$ cat config.mk
export PLATFORM = asap7
export DESIGN_NAME = bb_logic_pipe_flat
export DESIGN_NICKNAME = d
export VERILOG_FILES = /design/src/rtl/bb_logic_pipe_if.sv /design/src/rtl/bb_logic_pipe.sv /design/src/flat_wrapper.sv
export SDC_FILE = /design/constraint.sdc
export NUM_CORES = 1
export LEC_CHECK = 0
export BUFFER_PORTS_ARGS = -buffer_cell BUFx2_ASAP7_75t_R
export CAP_MARGIN = 10
export CORE_MARGIN = 1
export CORE_UTILIZATION = 50
export CORNER = WC
export CTS_BUF_LIST = BUFx8_ASAP7_75t_R
export CTS_CLUSTER_SIZE = 28
export DETAILED_ROUTE_END_ITERATION = 6
export GPL_TIMING_DRIVEN = 0
export HOLD_SLACK_MARGIN = 8.0
export PLACE_DENSITY = 0.7
export SYNTH_ARGS = -nofsm -noshare
export SYNTH_HDL_FRONTEND = slang
export SYNTH_SLANG_ARGS = --single-unit
$ cat constraint.sdc
# times in ps, capacitances in fF
create_clock -name clock -period 360 [get_ports clock]
set_clock_uncertainty 10 [all_clocks]
set_input_delay 36 -clock clock [delete_from_list [all_inputs] [get_ports clock]]
set_output_delay 36 -clock clock [all_outputs]
set_load 0.5 [all_outputs]
$ cat src/rtl/bb_logic_pipe_if.sv
// Purpose : handshake bundle between a streaming producer/consumer and bb_logic_pipe.
// Latency : n/a (wires only).
// Backpressure: io_in_ready / io_out_ready carry the valid-ready handshakes on both sides.
//
// Ports (signals)
//   io_in_valid/io_in_ready     input beat handshake
//   io_in_a, io_in_b            WIDTH-bit operands
//   io_in_op                    00 AND, 01 OR, 10 XOR, 11 ACC (burst AND-reduce)
//   io_in_last                  final beat of an ACC burst
//   io_out_valid/io_out_ready   result beat handshake
//   io_out_result               WIDTH-bit result
//   io_out_beats                CNT_W-bit count of beats folded into the result
// master : the environment (drives operands, consumes results)
// slave  : the logic unit itself
interface bb_logic_pipe_if #(
  parameter int WIDTH = 8,
  parameter int CNT_W = 4
);
  logic             io_in_valid;
  logic             io_in_ready;
  logic [WIDTH-1:0] io_in_a;
  logic [WIDTH-1:0] io_in_b;
  logic [1:0]       io_in_op;
  logic             io_in_last;
  logic             io_out_valid;
  logic             io_out_ready;
  logic [WIDTH-1:0] io_out_result;
  logic [CNT_W-1:0] io_out_beats;

  modport master (
    output io_in_valid, io_in_a, io_in_b, io_in_op, io_in_last, io_out_ready,
    input  io_in_ready, io_out_valid, io_out_result, io_out_beats
  );

  modport slave (
    input  io_in_valid, io_in_a, io_in_b, io_in_op, io_in_last, io_out_ready,
    output io_in_ready, io_out_valid, io_out_result, io_out_beats
  );
endinterface

$ cat src/rtl/bb_logic_pipe.sv
// Purpose : WIDTH-bit bitwise AND/OR/XOR unit with burst AND-accumulate, STAGES-deep pipeline.
// Latency : STAGES cycles from accept to io_out_* when unstalled; each stall cycle adds one.
// Backpressure: whole pipe freezes when the output holds an unaccepted beat; io_in_ready follows.
//
// Ports
//   clock  rising-edge clock for all state
//   reset  synchronous, active-high; flushes the pipe and discards any partial burst
//   io     bb_logic_pipe_if.slave: input beat (a, b, op, last) and output beat (result, beats)
module bb_logic_pipe #(
  parameter int WIDTH  = 8,
  parameter int STAGES = 2,
  parameter int CNT_W  = 4
) (
  input  logic            clock,
  input  logic            reset,
  bb_logic_pipe_if.slave  io
);

  localparam logic [1:0]       OP_AND = 2'b00;
  localparam logic [1:0]       OP_OR  = 2'b01;
  localparam logic [1:0]       OP_XOR = 2'b10;
  localparam logic [1:0]       OP_ACC = 2'b11;
  localparam logic [WIDTH-1:0] ONES   = '1;
  localparam logic [CNT_W-1:0] CNT_MAX = '1;

  typedef struct packed {
    logic             vld;
    logic [CNT_W-1:0] beats;
    logic [WIDTH-1:0] dat;
  } stage_t;

  typedef enum logic {
    ACC_IDLE,
    ACC_ACCUM
  } acc_state_t;

  stage_t           pipe_q [STAGES];
  stage_t           push_d;
  acc_state_t       state_q;
  acc_state_t       state_d;
  logic [WIDTH-1:0] acc_q;
  logic [CNT_W-1:0] cnt_q;
  logic [WIDTH-1:0] acc_v;
  logic [CNT_W-1:0] acc_n;
  logic             adv;
  logic             accept;
  logic             acc_beat;

  // The pipe moves as one unit: it may advance whenever the last stage is
  // empty or being drained this cycle. No skid buffer, so the input sees the
  // same condition combinationally.
  assign adv         = io.io_out_ready | ~pipe_q[STAGES-1].vld;
  assign accept      = io.io_in_valid & adv;
  assign acc_beat    = accept & (io.io_in_op == OP_ACC);
  assign io.io_in_ready = adv;

  assign io.io_out_valid  = pipe_q[STAGES-1].vld;
  assign io.io_out_result = pipe_q[STAGES-1].dat;
  assign io.io_out_beats  = pipe_q[STAGES-1].beats;

  // ACC FSM: state register
  always_ff @(posedge clock) begin
    if (reset) begin
      state_q <= ACC_IDLE;
    end else begin
      state_q <= state_d;
    end
  end

  // ACC FSM: next state. Only accepted ACC beats move it; other ops that
  // arrive mid-burst leave the burst untouched.
  always_comb begin
    state_d = state_q;
    if (acc_beat) begin
      state_d = io.io_in_last ? ACC_IDLE : ACC_ACCUM;
    end
  end

  // ACC FSM: outputs. A burst starts from an all-ones seed so the first beat
  // reduces to a&b, and the beat count saturates rather than wrapping.
  always_comb begin
    logic [WIDTH-1:0] seed;
    logic [CNT_W-1:0] base;
    seed  = (state_q == ACC_IDLE) ? ONES : acc_q;
    base  = (state_q == ACC_IDLE) ? '0 : cnt_q;
    acc_v = seed & io.io_in_a & io.io_in_b;
    acc_n = (base == CNT_MAX) ? CNT_MAX : base + CNT_W'(1);

    push_d = '0;
    if (accept) begin
      unique case (io.io_in_op)
        OP_AND: push_d = '{vld: 1'b1, beats: CNT_W'(1), dat: io.io_in_a & io.io_in_b};
        OP_OR:  push_d = '{vld: 1'b1, beats: CNT_W'(1), dat: io.io_in_a | io.io_in_b};
        OP_XOR: push_d = '{vld: 1'b1, beats: CNT_W'(1), dat: io.io_in_a ^ io.io_in_b};
        OP_ACC: begin
          // Non-final burst beats enter the pipe as bubbles.
          if (io.io_in_last) begin
            push_d = '{vld: 1'b1, beats: acc_n, dat: acc_v};
          end
        end
        default: push_d = '0;
      endcase
    end
  end

  // Running accumulator and beat count for the open burst.
  always_ff @(posedge clock) begin
    if (reset) begin
      acc_q <= ONES;
      cnt_q <= '0;
    end else if (acc_beat) begin
      if (io.io_in_last) begin
        acc_q <= ONES;
        cnt_q <= '0;
      end else begin
        acc_q <= acc_v;
        cnt_q <= acc_n;
      end
    end
  end

  // Pipeline registers; a stalled pipe holds every stage, which keeps io_out_*
  // stable while the consumer is not ready.
  always_ff @(posedge clock) begin
    if (reset) begin
      for (int i = 0; i < STAGES; i++) begin
        pipe_q[i] <= '0;
      end
    end else if (adv) begin
      pipe_q[0] <= push_d;
      for (int i = 1; i < STAGES; i++) begin
        pipe_q[i] <= pipe_q[i-1];
      end
    end
  end

endmodule

$ cat src/flat_wrapper.sv
// flat-port wrapper written by rule: the top's interface ports become plain ports
module bb_logic_pipe_flat 
#(
  parameter int WIDTH  = 8,
  parameter int STAGES = 2,
  parameter int CNT_W  = 4
)
  (clock, reset, io_io_in_valid, io_io_in_a, io_io_in_b, io_io_in_op, io_io_in_last, io_io_out_ready, io_io_in_ready, io_io_out_valid, io_io_out_result, io_io_out_beats);
  bb_logic_pipe_if #(.WIDTH(WIDTH), .CNT_W(CNT_W)) io_i ();
  input  logic clock;
  input  logic reset;
  input wire logic [$bits(io_i.io_in_valid)-1:0] io_io_in_valid;
  input wire logic [$bits(io_i.io_in_a)-1:0] io_io_in_a;
  input wire logic [$bits(io_i.io_in_b)-1:0] io_io_in_b;
  input wire logic [$bits(io_i.io_in_op)-1:0] io_io_in_op;
  input wire logic [$bits(io_i.io_in_last)-1:0] io_io_in_last;
  input wire logic [$bits(io_i.io_out_ready)-1:0] io_io_out_ready;
  output wire logic [$bits(io_i.io_in_ready)-1:0] io_io_in_ready;
  output wire logic [$bits(io_i.io_out_valid)-1:0] io_io_out_valid;
  output wire logic [$bits(io_i.io_out_result)-1:0] io_io_out_result;
  output wire logic [$bits(io_i.io_out_beats)-1:0] io_io_out_beats;
  assign io_i.io_in_valid = io_io_in_valid;
  assign io_i.io_in_a = io_io_in_a;
  assign io_i.io_in_b = io_io_in_b;
  assign io_i.io_in_op = io_io_in_op;
  assign io_i.io_in_last = io_io_in_last;
  assign io_i.io_out_ready = io_io_out_ready;
  assign io_io_in_ready = io_i.io_in_ready;
  assign io_io_out_valid = io_i.io_out_valid;
  assign io_io_out_result = io_i.io_out_result;
  assign io_io_out_beats = io_i.io_out_beats;
  bb_logic_pipe #(.WIDTH(WIDTH), .STAGES(STAGES), .CNT_W(CNT_W)) u_core (.clock(clock), .reset(reset), .io(io_i));
endmodule
* Word level (Yosys, flattened, before mapping) *
Memories as Yosys holds them, arrays and structs flattened.
Index checks and enable logic that the tools add are counted.
W data, S select, Z words.

word-level totals
  output and inout bits = 14
  logic and storage cells = 37
  memories kept = 1
  register bits = 13
  bits in writable memories = 26
  ROM bits = 0
  latch bits = 0

memories
  name           words  width  read ports  clocked after memory_dff  wr ports  line                 RTL
  u_core.pipe_q  2      13     2           0                         2         bb_logic_pipe.sv:37  stage_t pipe_q [STAGES];

operators by class
  muxes and demuxes = 16
  reduce and logical (&&, ||, !) cells = 1
  shifts and indexed selects = 0
  $mul = 0
  magnitude comparators = 0
  divide/modulo/power cells = 0
  equality and inequality tests = 4
  $add $sub $neg = 1
  bitwise gates (word level) = 11

operators by type and width
  cell                   number
  $mux W13               4
  $pmux W13 S4           1
  $and A8 B8 Y8          3
  $mux W8                2
  $mux W4                3
  $or A8 B8 Y8           1
  $xor A8 B8 Y8          1
  $mux W1                6
  $add A4 B1 Y4 const B  1
  $eq A2 B2 Y1 const B   2
  $eq A4 B4 Y1 const B   1
  $or A1 B1 Y1           3
  $and A1 B1 Y1          2
  $eq A2 B1 Y1 const B   1
  $logic_not A2 Y1       1
  $not A1 Y1             1

* Depth between registers and ports, before layout *
Gate-level depths: netlist of run 1.

  depth after elaboration = 7
  mapped depth = 5
  mapped depth without buffers = 4

* Least setup slack after synthesis of run 1 *
No wires, ideal clock.

  kind = reg2reg
  from = memory u_core.pipe_q[0][25] in the netlist's numbering
  to = memory u_core.pipe_q[0][0] in the netlist's numbering
  slack = 15.2 ps
  library setup time = 29.8 ps
  arrival time = 305.0 ps
  path buffers = 1
  stages on the path, launching flop included = 6
  cell sequence = DFFHQNx1 > OA21x2 > BUFx6f > AND2x2 > OA21x2 > AO221x1

RTL lines
  what         line
  from (decl)  bb_logic_pipe.sv:37

==> results.md, run 1 <==
* Resized cells post-CTS at 0
* Core Footprint at 57.6 µm²
* Nets at 318
* Mapped Nets at 268
* Leak pwr at 452 nW
* Synth Instances at 245
* Initial core utilization at 0.511
* Sw power at 0.0503 mW
* Max VDD drop at 1.62 mV
* Area delta synth->final at 19.9%
* WS Path Type: flop to flop
* CTS Sinks at 39
* HP Class: input pin to flop
* I/O Buffers at 36
* Share of the synthesized area in the top cell type at 0.387
* CTS max path bufs at 2
* Post-route ant nets at 0
* Fin. Hold Viols at 0
* Routed len/inst at 1.40 µm
* Share of layout cells above drive strength 1 at 0.429
* CTS Buf Count at 5
* CTS tree: built
* H-tree Lvls at 2
* Power per standard cell area at 6060 nW/µm²
* Post-Layout Cell Count at 352
* Logic pwr share at 0.153
* Post-synthesis cell type count at 23
* Cell internal pwr at 0.163 mW
* Antenna cell count at 0
* Post-Synthesis Cell Area at 29.4 µm²
* CP max FO at 10
* Drt total wl at 493 µm
* Drt drc at 0
* Most area-consuming cells after synthesis: DFFHQNx1, OA211x2, AO21x1, BUFx2, NAND2x1
* Worst path cell trace: BUFx2, OAI21x1, OR3x1, BUFx2, AO21x1, AO21x1
* Outcome: finished, final reports clean
* WP data required at 412 ps
* Fmax at 2910 MHz
* Slew Limit Fails at 0
* Switching share of power at 0.235
* Arrival @ worst endpoint at 396 ps
* Die Y at 9.67 µm
* Worst-path clk slew at 23 ps
* Vias in the first global route at 1984
* Utilization after layout at 0.613
* Largest net degree at the start of global routing at 13
* Die width at 9.67 µm
* Seq/Total Area, Yosys at 0.387
* Global route overflow at 0
* Fin crit share at 0.956
* Seq pwr share at 0.508
* FILL cells at 349
* Syn Area/Cell at 0.120 µm²
* DRT Pass-1 Iters at 3
* WHS at 22.7 ps
* HPWL after DPL at 377 µm
* Global-route wire length before repair at 808 µm
* Row count at 28
* Critical Path Slowest Stage Cell: DFFHQNx1
* Worst-Skew Late Latency at 67 ps
* Via count of the routed design at 2141
* Synth Register Bits at 39
* Clk network pwr share at 0.338
* Crit start category: flop
* Top-Level Pins at 37
* Placed cell count at 337
* Leading area contributor after synthesis: DFFHQNx1
* Total GRT Usage at 0.0685
* Die area at 93.5 µm²
* CP bufs+invs at 2
* Number of DRC markers in iteration 0 at 26
* Tmin final at 344 ps
* Worst slew pin tran at 90.8 ps
* Crit. End Element: flop
* CP delay by family, top: compound AO/OA/AOI/OAI gates
* Root buf cell: BUFx8
* CP peak stage delay at 88 ps
* Vias per Instance at 6.08
* RePlAce Congestion at 0.496
* Max-Cap Viols at 0
* Yosys warns at 1
* Final-report setup violation count at 0
* RSZ-0062 raised after global routing: no
* Relative slew slack at 0.716
-- sequential cells by signal (all words and copies together) (netlist names) --
signal	flops
u_core.state_q	1
u_core.cnt_q	4
u_core.acc_q	8
u_core.pipe_q	26
-- power groups by stage --
stage / clock (mW) / sequential (mW) / combinational, mW
4_1_cts: 0.0741 / 0.109 / 0.0329
3_3_place_gp: 0 / 0.112 / 0.0314
3_5_place_dp: 0 / 0.112 / 0.0316
6_report: 0.0723 / 0.109 / 0.0328
2_1_floorplan: 0 / 0.112 / 0.0217
5_1_grt: 0.0769 / 0.109 / 0.0346
-- Yosys cell counts, drive strengths merged --
library cell and count:
OAI22 4, OR3 5, OR4 1, NOR3 1
OA21 3, BUF 35, OAI21 3, INV 35
AO221 8, OA211 29, DFFHQN 39, AO21 36
AO32 3, AND3 3, AND2 4, NAND2 23
AOI21 2, NOR2 8, OR2 3
-- final cells by class --
type / count / area (µm²) / area share
Tap cell: 56 / 1.63 / 0.0463
Clock inverter: 3 / 0.190 / 0.00537
Timing Repair Buffer: 43 / 3.16 / 0.0897
Sequential cell: 39 / 11.4 / 0.322
Buffer: 35 / 2.62 / 0.0744
Multi-Input combinational cell: 136 / 13.9 / 0.393
Clock buffer: 5 / 0.875 / 0.0248
Inverter: 35 / 1.55 / 0.0438
-- what timing repair did --
item,in CTS,in global routing
hold endpoints to repair,2,0
setup endpoints to repair,7,0
setup buffers,5,0
hold buffers,2,0
-- path summary, 6_finish.rpt --
path / to / depth (start not counted) / startpoint / slack (ps)
setup / recovery: u_core.acc_q[4] / 6 / u_core.pipe_q[0][25] / 16
setup reg to reg: u_core.acc_q[4] / 6 / u_core.pipe_q[0][25] / 16
hold reg to reg: u_core.pipe_q[0][12] / 1 / u_core.pipe_q[0][12] / 70
hold / removal: u_core.pipe_q[0][12] / 4 / io_io_in_op[1] / 23
-- per-stage QoR --
step	worst slack, ps	setup TNS, ps	area [µm²]	power [mW]
6_report	15.8	0	35.3	0.214
5_1_grt	5.83	0	35.3	0.220
4_1_cts	18.8	0	35.3	0.216
3_5_place_dp	-6.15	-38.2	33.7	0.144
3_3_place_gp	-4.78	-33.0	33.7	0.144
2_1_floorplan	15.2	0	29.4	0.134
-- metal layers --
| layer | GRT usage | routed length, µm | up-vias |
|---|---|---|---|
| M1 | - | - | 918 |
| M2 | 0.150 | 204 | 1096 |
| M3 | 0.131 | 221 | 100 |
| M4 | 0.0295 | 44 | 27 |
| M5 | 0.0246 | 23 | 0 |
| M6 | 0 | 0 | 0 |
| M7 | 0 | 0 | - |
-- cell families after synthesis --
| group | share of synthesized area |
|---|---|
| DFF | 0.387 |
| AOI/OAI and AO/OA | 0.324 |
| and+or+nand+nor | 0.148 |
| buffers and inverters | 0.142 |
-- worst min-delay path: cells and delay by family --
family | cells | cell delay [ps]
simple gates | 1 | 26
compound gates | 2 | 34
buf+inv | 1 | 23
-- cell usage in the layout (no fill, tap or decap), types with 4 or more instances in the layout --
| cell type | n |
|---|---|
| OR3x1 | 5 |
| AO221x1 | 8 |
| BUFx8 | 5 |
| OA211x2 | 29 |
| NAND2x1 | 23 |
| DFFHQNx1 | 39 |
| NOR2x1 | 7 |
| OAI22x1 | 4 |
| BUFx2 | 75 |
| AND2x2 | 4 |
| INVx1 | 35 |
| AO21x1 | 36 |
(Power assumes the default switching activity.)
==> run 2: changes to the inputs <==
--- a/config.mk
+++ b/config.mk
@@ -8,14 +8,14 @@
 export BUFFER_PORTS_ARGS = -buffer_cell BUFx2_ASAP7_75t_R
 export CAP_MARGIN = 10
 export CORE_MARGIN = 1
-export CORE_UTILIZATION = 50
+export CORE_UTILIZATION = 40
 export CORNER = WC
 export CTS_BUF_LIST = BUFx8_ASAP7_75t_R
 export CTS_CLUSTER_SIZE = 28
 export DETAILED_ROUTE_END_ITERATION = 6
 export GPL_TIMING_DRIVEN = 0
 export HOLD_SLACK_MARGIN = 8.0
-export PLACE_DENSITY = 0.7
+export PLACE_DENSITY = 0.58
 export SYNTH_ARGS = -nofsm -noshare
 export SYNTH_HDL_FRONTEND = slang
 export SYNTH_SLANG_ARGS = --single-unit
==> results.md, run 2 (synthesis results as in run 1) <==
* Largest net degree at the start of global routing at 13 (unchanged)
* CTS Sinks at 39 (unchanged)
* Post-Place Cell Area at 33.9 µm² (+0.52%)
* Vias in the first global route at 1839 (-7.3%)
* CTS max path bufs at 2 (unchanged)
* RSZ-0062 raised after global routing: no
* Leak pwr at 452 nW (about the same)
* Global route overflow at 0 (unchanged)
* WHS at 24.7 ps (+2.02 ps)
* Global-route wire length before repair at 829 µm (+2.6%)
* CTS tree: built
* Pwr Total at 0.215 mW (+0.42%)
* Die width at 10.6 µm (+9.4%)
* Power per standard cell area at 6060 nW/µm² (about the same)
* Post-route ant nets at 0 (unchanged)
* Outcome: finished, final reports clean
* Vias per Instance at 5.85 (-3.7%)
* Fin crit share at 0.930 (-0.0257)
* HP Class: input pin to flop
* HPWL after DPL at 398 µm (+5.4%)
* Worst-Skew Late Latency at 68 ps (about the same)
* Total GRT Usage at 0.0594 (-0.00914)
* Wl on M2 at 225 µm (+10%)
* Core Footprint at 71.4 µm² (+24%)
* Worst path cell trace: OA21x2, AND3x4, OA211x2, AO221x1
* CP delay by family, top: compound AO/OA/AOI/OAI gates
* Nets at 317 (-0.31%)
* Worst slew pin tran at 98.7 ps (+7.89 ps)
* DR WL M4 at 40 µm (-9.1%)
* Top-Level Pins at 37 (unchanged)
* Place WS at -5.98 ps (+0.166 ps)
* Fmax at 2990 MHz (+2.8%)
* Number of DRC markers in iteration 0 at 57 (+120%)
* FILL cells at 425 (+22%)
* M3 WL at 233 µm (+5.4%)
* Routed len/inst at 1.47 µm (+4.8%)
* Most common cell after layout, fill and taps aside: BUFx2
* RePlAce Congestion at 0.500 (+0.81%)
* Root buf cell: BUFx8
* CTS Buf Count at 5 (unchanged)
* Die area at 112 µm² (+20%)
* Max FFs per register at 26 (unchanged)
* Initial core utilization at 0.412 (-0.0991)
* Slew Limit Fails at 0 (unchanged)
* Arrival @ worst endpoint at 387 ps (-10 ps)
* Setup TNS at 0 ps (unchanged)
* Critical Path Slowest Stage Cell: DFFHQNx1
* Reg area at 11.4 µm² (unchanged)
* WS Path Type: flop to flop
* CP peak stage delay at 106 ps (+19 ps)
* Relative slew slack at 0.692 (-0.0247)
* Via count of the routed design at 2090 (-2.4%)
* Fin. Hold Viols at 0 (unchanged)
* Share of layout cells above drive strength 1 at 0.427 (-0.00194)
* Reg with most FFs: u_core.pipe_q
* Tmin final at 335 ps (-9.24 ps)
* I/O Buffers at 36 (unchanged)
* DRT Pass-1 Iters at 3 (unchanged)
* WP data required at 412 ps (about the same)
* Final-report setup violation count at 0 (unchanged)
* Drt drc at 0 (unchanged)
* Antenna cell count at 0 (unchanged)
* Die Y at 10.6 µm (+9.4%)
* Design area at 35.5 µm² (+0.50%)
* Drt total wl at 524 µm (+6.3%)
* Multi-input combinational cell area at 14.0 µm² (+1.2%)
* Max-Cap Viols at 0 (unchanged)
* Area delta synth->final at 20.5%
* Max VDD drop at 2.79 mV (+73%)
* H-tree Lvls at 2 (unchanged)
* CP max FO at 8 (-2)
* Post-route setup slack at 25.1 ps (+9.24 ps)
* Worst-path clk slew at 24 ps (about the same)
* Row count at 31 (+11%)
* Commonest non-fill, non-tap cells in the layout: BUFx2, DFFHQNx1, AO21x1
* Crit start category: flop
* CP bufs+invs at 0 (-2)
* Crit. End Element: flop
* Top flop regs: u_core.pipe_q x26, u_core.acc_q x8, u_core.cnt_q x4
run 2: cell types whose count changed in the layout (fill, tap and decap cells not counted), sizes merged:
cell,before,now
BUF,83,82
run 2: final cells by class:
cell class                      instances  area share
Buffer                                 34      0.0699
Clock buffer                            5      0.0247
Clock inverter                          3     0.00535
Inverter                               35      0.0436
Multi-Input combinational cell        136       0.396
Sequential cell                        39       0.321
Tap cell                               62      0.0510
Timing Repair Buffer                   43      0.0888
run 2: timing repair:
action,in CTS,in global routing
hold endpoints to repair,2,0
resized for setup,0,2
pin swaps,1,1
hold buffers,2,0
setup buffers,4,1
endpoints found under the setup margin,8,7
run 2: worst register-to-register path, delay by kind of cell (launching register included):
family / cells / stage delay (ps)
AO/OA/AOI/OAI: 3 / 165
flip-flops: 1 / 106
AND/OR/NAND/NOR: 1 / 49
run 2: path summary, 6_finish.rpt:
check                                     startpoint                   end  slack (ps)  depth (start not counted)
worst max-delay path            u_core.pipe_q[0][25]   u_core.pipe_q[0][5]          25                          4
worst min-delay path                           reset       u_core.acc_q[7]          25                          3
worst max register to register  u_core.pipe_q[0][25]   u_core.pipe_q[0][5]          25                          4
worst min register to register  u_core.pipe_q[0][10]  u_core.pipe_q[0][10]          70                          1
run 2: metal layers:
| metal | up-vias | GRT usage | part of all wire |
|---|---|---|---|
| M6 | 0 | 0 | 0 |
| M7 | - | 0 | 0 |
| M2 | 1071 | 0.130 | 0.43 |
| M5 | 0 | 0.0247 | 0.048 |
| M1 | 916 | - | - |
| M4 | 23 | 0.0248 | 0.076 |
| M3 | 80 | 0.111 | 0.44 |
run 2: through the flow:
stage / utilization / cells
finish: 0.497 / 357
global route: 0.497 / 357
CTS: 0.495 / 357
detailed placement: 0.474 / 343
global placement: 0.474 / 343
floorplan: - / 245
run 2: power breakdown:
part           leakage (nW)  internal [mW]  total, mW  switching (mW)
registers               108          0.107      0.109         0.00210
clock network          19.0         0.0391     0.0734          0.0343
logic                   324         0.0171     0.0325          0.0150
==> run 3: changes to the inputs <==
--- a/config.mk
+++ b/config.mk
@@ -16,6 +16,7 @@
 export GPL_TIMING_DRIVEN = 0
 export HOLD_SLACK_MARGIN = 8.0
 export PLACE_DENSITY = 0.58
+export RECOVER_POWER = 100
 export SYNTH_ARGS = -nofsm -noshare
 export SYNTH_HDL_FRONTEND = slang
 export SYNTH_SLANG_ARGS = --single-unit
==> results.md, run 3 (synthesis results as in run 1) <==
* CTS Sinks at 39 (unchanged)
* Nets at 317 (unchanged)
* Global route overflow at 0 (unchanged)
* Post-route setup slack at 19.2 ps (-5.91 ps)
* Outcome: finished, final reports clean
* DRT Pass-1 Iters at 4 (+1)
* Routed len/inst at 1.46 µm (-0.76%)
* RR Endpoint: u_core.pipe_q[0][5]
* Commonest non-fill, non-tap cells in the layout: BUFx2, DFFHQNx1, AO21x1
* Max FFs per register at 26 (unchanged)
* Setup TNS at 0 ps (unchanged)
* Power per standard cell area at 6070 nW/µm² (+0.18%)
* Final-report setup violation count at 0 (unchanged)
* Hold Path Stages at 4 (+1)
* Crit start category: flop
* HPWL after DPL at 398 µm (unchanged)
* Tmin final at 341 ps (+5.91 ps)
* Worst path cell trace: OA21x2, AND3x1, OA211x2, AO221x1
* Vias per Instance at 5.88 (+0.48%)
* Fin. Hold Viols at 0 (unchanged)
* WP data required at 411 ps (about the same)
* HP Class: input pin to flop
* Top flop regs: u_core.pipe_q x26, u_core.acc_q x8, u_core.cnt_q x4
* Row count at 31 (unchanged)
* Die Y at 10.6 µm (unchanged)
* H-tree Lvls at 2 (unchanged)
* Crit. End Element: flop
* Worst-Skew Late Latency at 67 ps (about the same)
* DR WL M4 at 42 µm (+5.0%)
* Critical Path End: u_core.pipe_q[0][5]
* CTS Buf Count at 5 (unchanged)
* Worst slew pin tran at 90.0 ps (-8.68 ps)
* Post-route ant nets at 0 (unchanged)
* Global-route wire length before repair at 829 µm (unchanged)
* Place WS at -5.98 ps (unchanged)
* R2R setup slack at 19 ps (-6 ps)
* Seq pwr share at 0.509 (+0.002)
* Antenna cell count at 0 (unchanged)
* Reg with most FFs: u_core.pipe_q
* Via count of the routed design at 2100 (+0.48%)
* Worst-path clk slew at 23 ps (about the same)
* Logic pwr share at 0.150 (about the same)
* Number of DRC markers in iteration 0 at 51 (-11%)
* Critical path startpoint: u_core.pipe_q[0][25]
* Total GRT Usage at 0.0594 (unchanged)
* Vias in the first global route at 1839 (unchanged)
* WS Path Type: flop to flop
* Clk network pwr share at 0.342 (about the same)
* Fmax at 2930 MHz (-1.7%)
* Core Footprint at 71.4 µm² (unchanged)
* Cell internal pwr at 0.163 mW (-0.19%)
* Area delta synth->final at 19.9%
* Die area at 112 µm² (unchanged)
* Top-Level Pins at 37 (unchanged)
* Drt total wl at 520 µm (-0.76%)
* Switching share of power at 0.238 (-0.00124)
* Die width at 10.6 µm (unchanged)
* RSZ-0062 raised after global routing: no
* Critical Path Slowest Stage Cell: DFFHQNx1
* Arrival @ worst endpoint at 392 ps (+6 ps)
* Wl on M2 at 221 µm (-1.8%)
* Drt drc at 0 (unchanged)
* Max-Cap Viols at 0 (unchanged)
* CTS max path bufs at 2 (unchanged)
* M3 WL at 232 µm (-0.43%)
* Relative slew slack at 0.719 (+0.0271)
* Max VDD drop at 2.78 mV (-0.34%)
* RePlAce Congestion at 0.500 (unchanged)
* I/O Buffers at 36 (unchanged)
* Largest net degree at the start of global routing at 13 (unchanged)
* Pwr Total at 0.214 mW (-0.36%)
* Share of layout cells above drive strength 1 at 0.424 (-0.00339)
* Leak pwr at 447 nW (-1.0%)
* Reg2Reg Launch Point: u_core.pipe_q[0][25]
* Most common cell after layout, fill and taps aside: BUFx2
* Root buf cell: BUFx8
* Slew Limit Fails at 0 (unchanged)
* WHS at 23.9 ps (-0.847 ps)
* Reg2Reg Depth at 4 (unchanged)
* CP peak stage delay at 107 ps (about the same)
* CP max FO at 8 (unchanged)
* Utilization after layout at 0.494 (-0.00265)
* Fin crit share at 0.947 (+0.0164)
* Initial core utilization at 0.412 (unchanged)
* Sw power at 0.0510 mW (-0.87%)
* CTS tree: built
==> run 3: cell types whose count changed in the layout (fill, tap and decap cells not counted) <==
cell    before  now
AND2x2       3    4
AND2x4       1    0
AND3x1       2    3
AND3x4       1    0
BUFx2       76   77
BUFx3        1    0
==> run 3: cell type report <==
class / instances / area [µm²]
Buffer: 34 / 2.48
Inverter: 35 / 1.55
Timing Repair Buffer: 43 / 3.13
Clock inverter: 3 / 0.190
Fill cell: 428 / 36.1
Tap cell: 62 / 1.81
Multi-Input combinational cell: 136 / 13.9
Clock buffer: 5 / 0.875
Sequential cell: 39 / 11.4
==> run 3: stage by stage <==
| step | instance area, µm² | cells |
|---|---|---|
| floorplan | 29.4 | 245 |
| global placement | 33.9 | 343 |
| detailed placement | 33.9 | 343 |
| CTS | 35.4 | 357 |
| global route | 35.3 | 357 |
| finish | 35.3 | 357 |
==> run 3: per-layer routing <==
layer | track usage | part of all wire | up-vias
M7 | 0 | 0 | -
M6 | 0 | 0 | 0
M5 | 0.0247 | 0.048 | 0
M4 | 0.0248 | 0.081 | 23
M3 | 0.111 | 0.45 | 82
M2 | 0.130 | 0.43 | 1079
M1 | - | - | 916
==> run 3: critical path: cells and delay by family, from the launching register on <==
| family | cells | cell delay [ps] |
|---|---|---|
| AOI/OAI and AO/OA | 3 | 172 |
| DFF | 1 | 107 |
| and+or+nand+nor | 1 | 46 |
==> run 3: power groups by stage <==
stage / registers [mW] / logic, mW / clock network [mW]
global placement: 0.112 / 0.0317 / 0
floorplan: 0.112 / 0.0217 / 0
detailed placement: 0.112 / 0.0318 / 0
CTS: 0.109 / 0.0327 / 0.0747
global route: 0.109 / 0.0339 / 0.0782
finish: 0.109 / 0.0320 / 0.0732
==> run 3: repair_timing <==
action	in CTS	in global routing
pin swaps	1	1
resized for setup	0	2
setup buffers	4	1
endpoints found under the hold margin	2	0
hold buffers	2	0
setup endpoints to repair	8	7
==> run 3: how the worst min path moves through the flow <==
stage	end	slack, ps	startpoint
global route	u_core.acc_q[2]	25	io_io_in_b[2]
CTS	u_core.pipe_q[0][12]	23	io_io_in_op[1]
floorplan	u_core.acc_q[7]	35	reset
global placement	u_core.pipe_q[0][12]	70	u_core.pipe_q[0][12]
detailed placement	u_core.pipe_q[0][12]	71	u_core.pipe_q[0][12]
finish	u_core.pipe_q[0][12]	24	io_io_in_op[1]
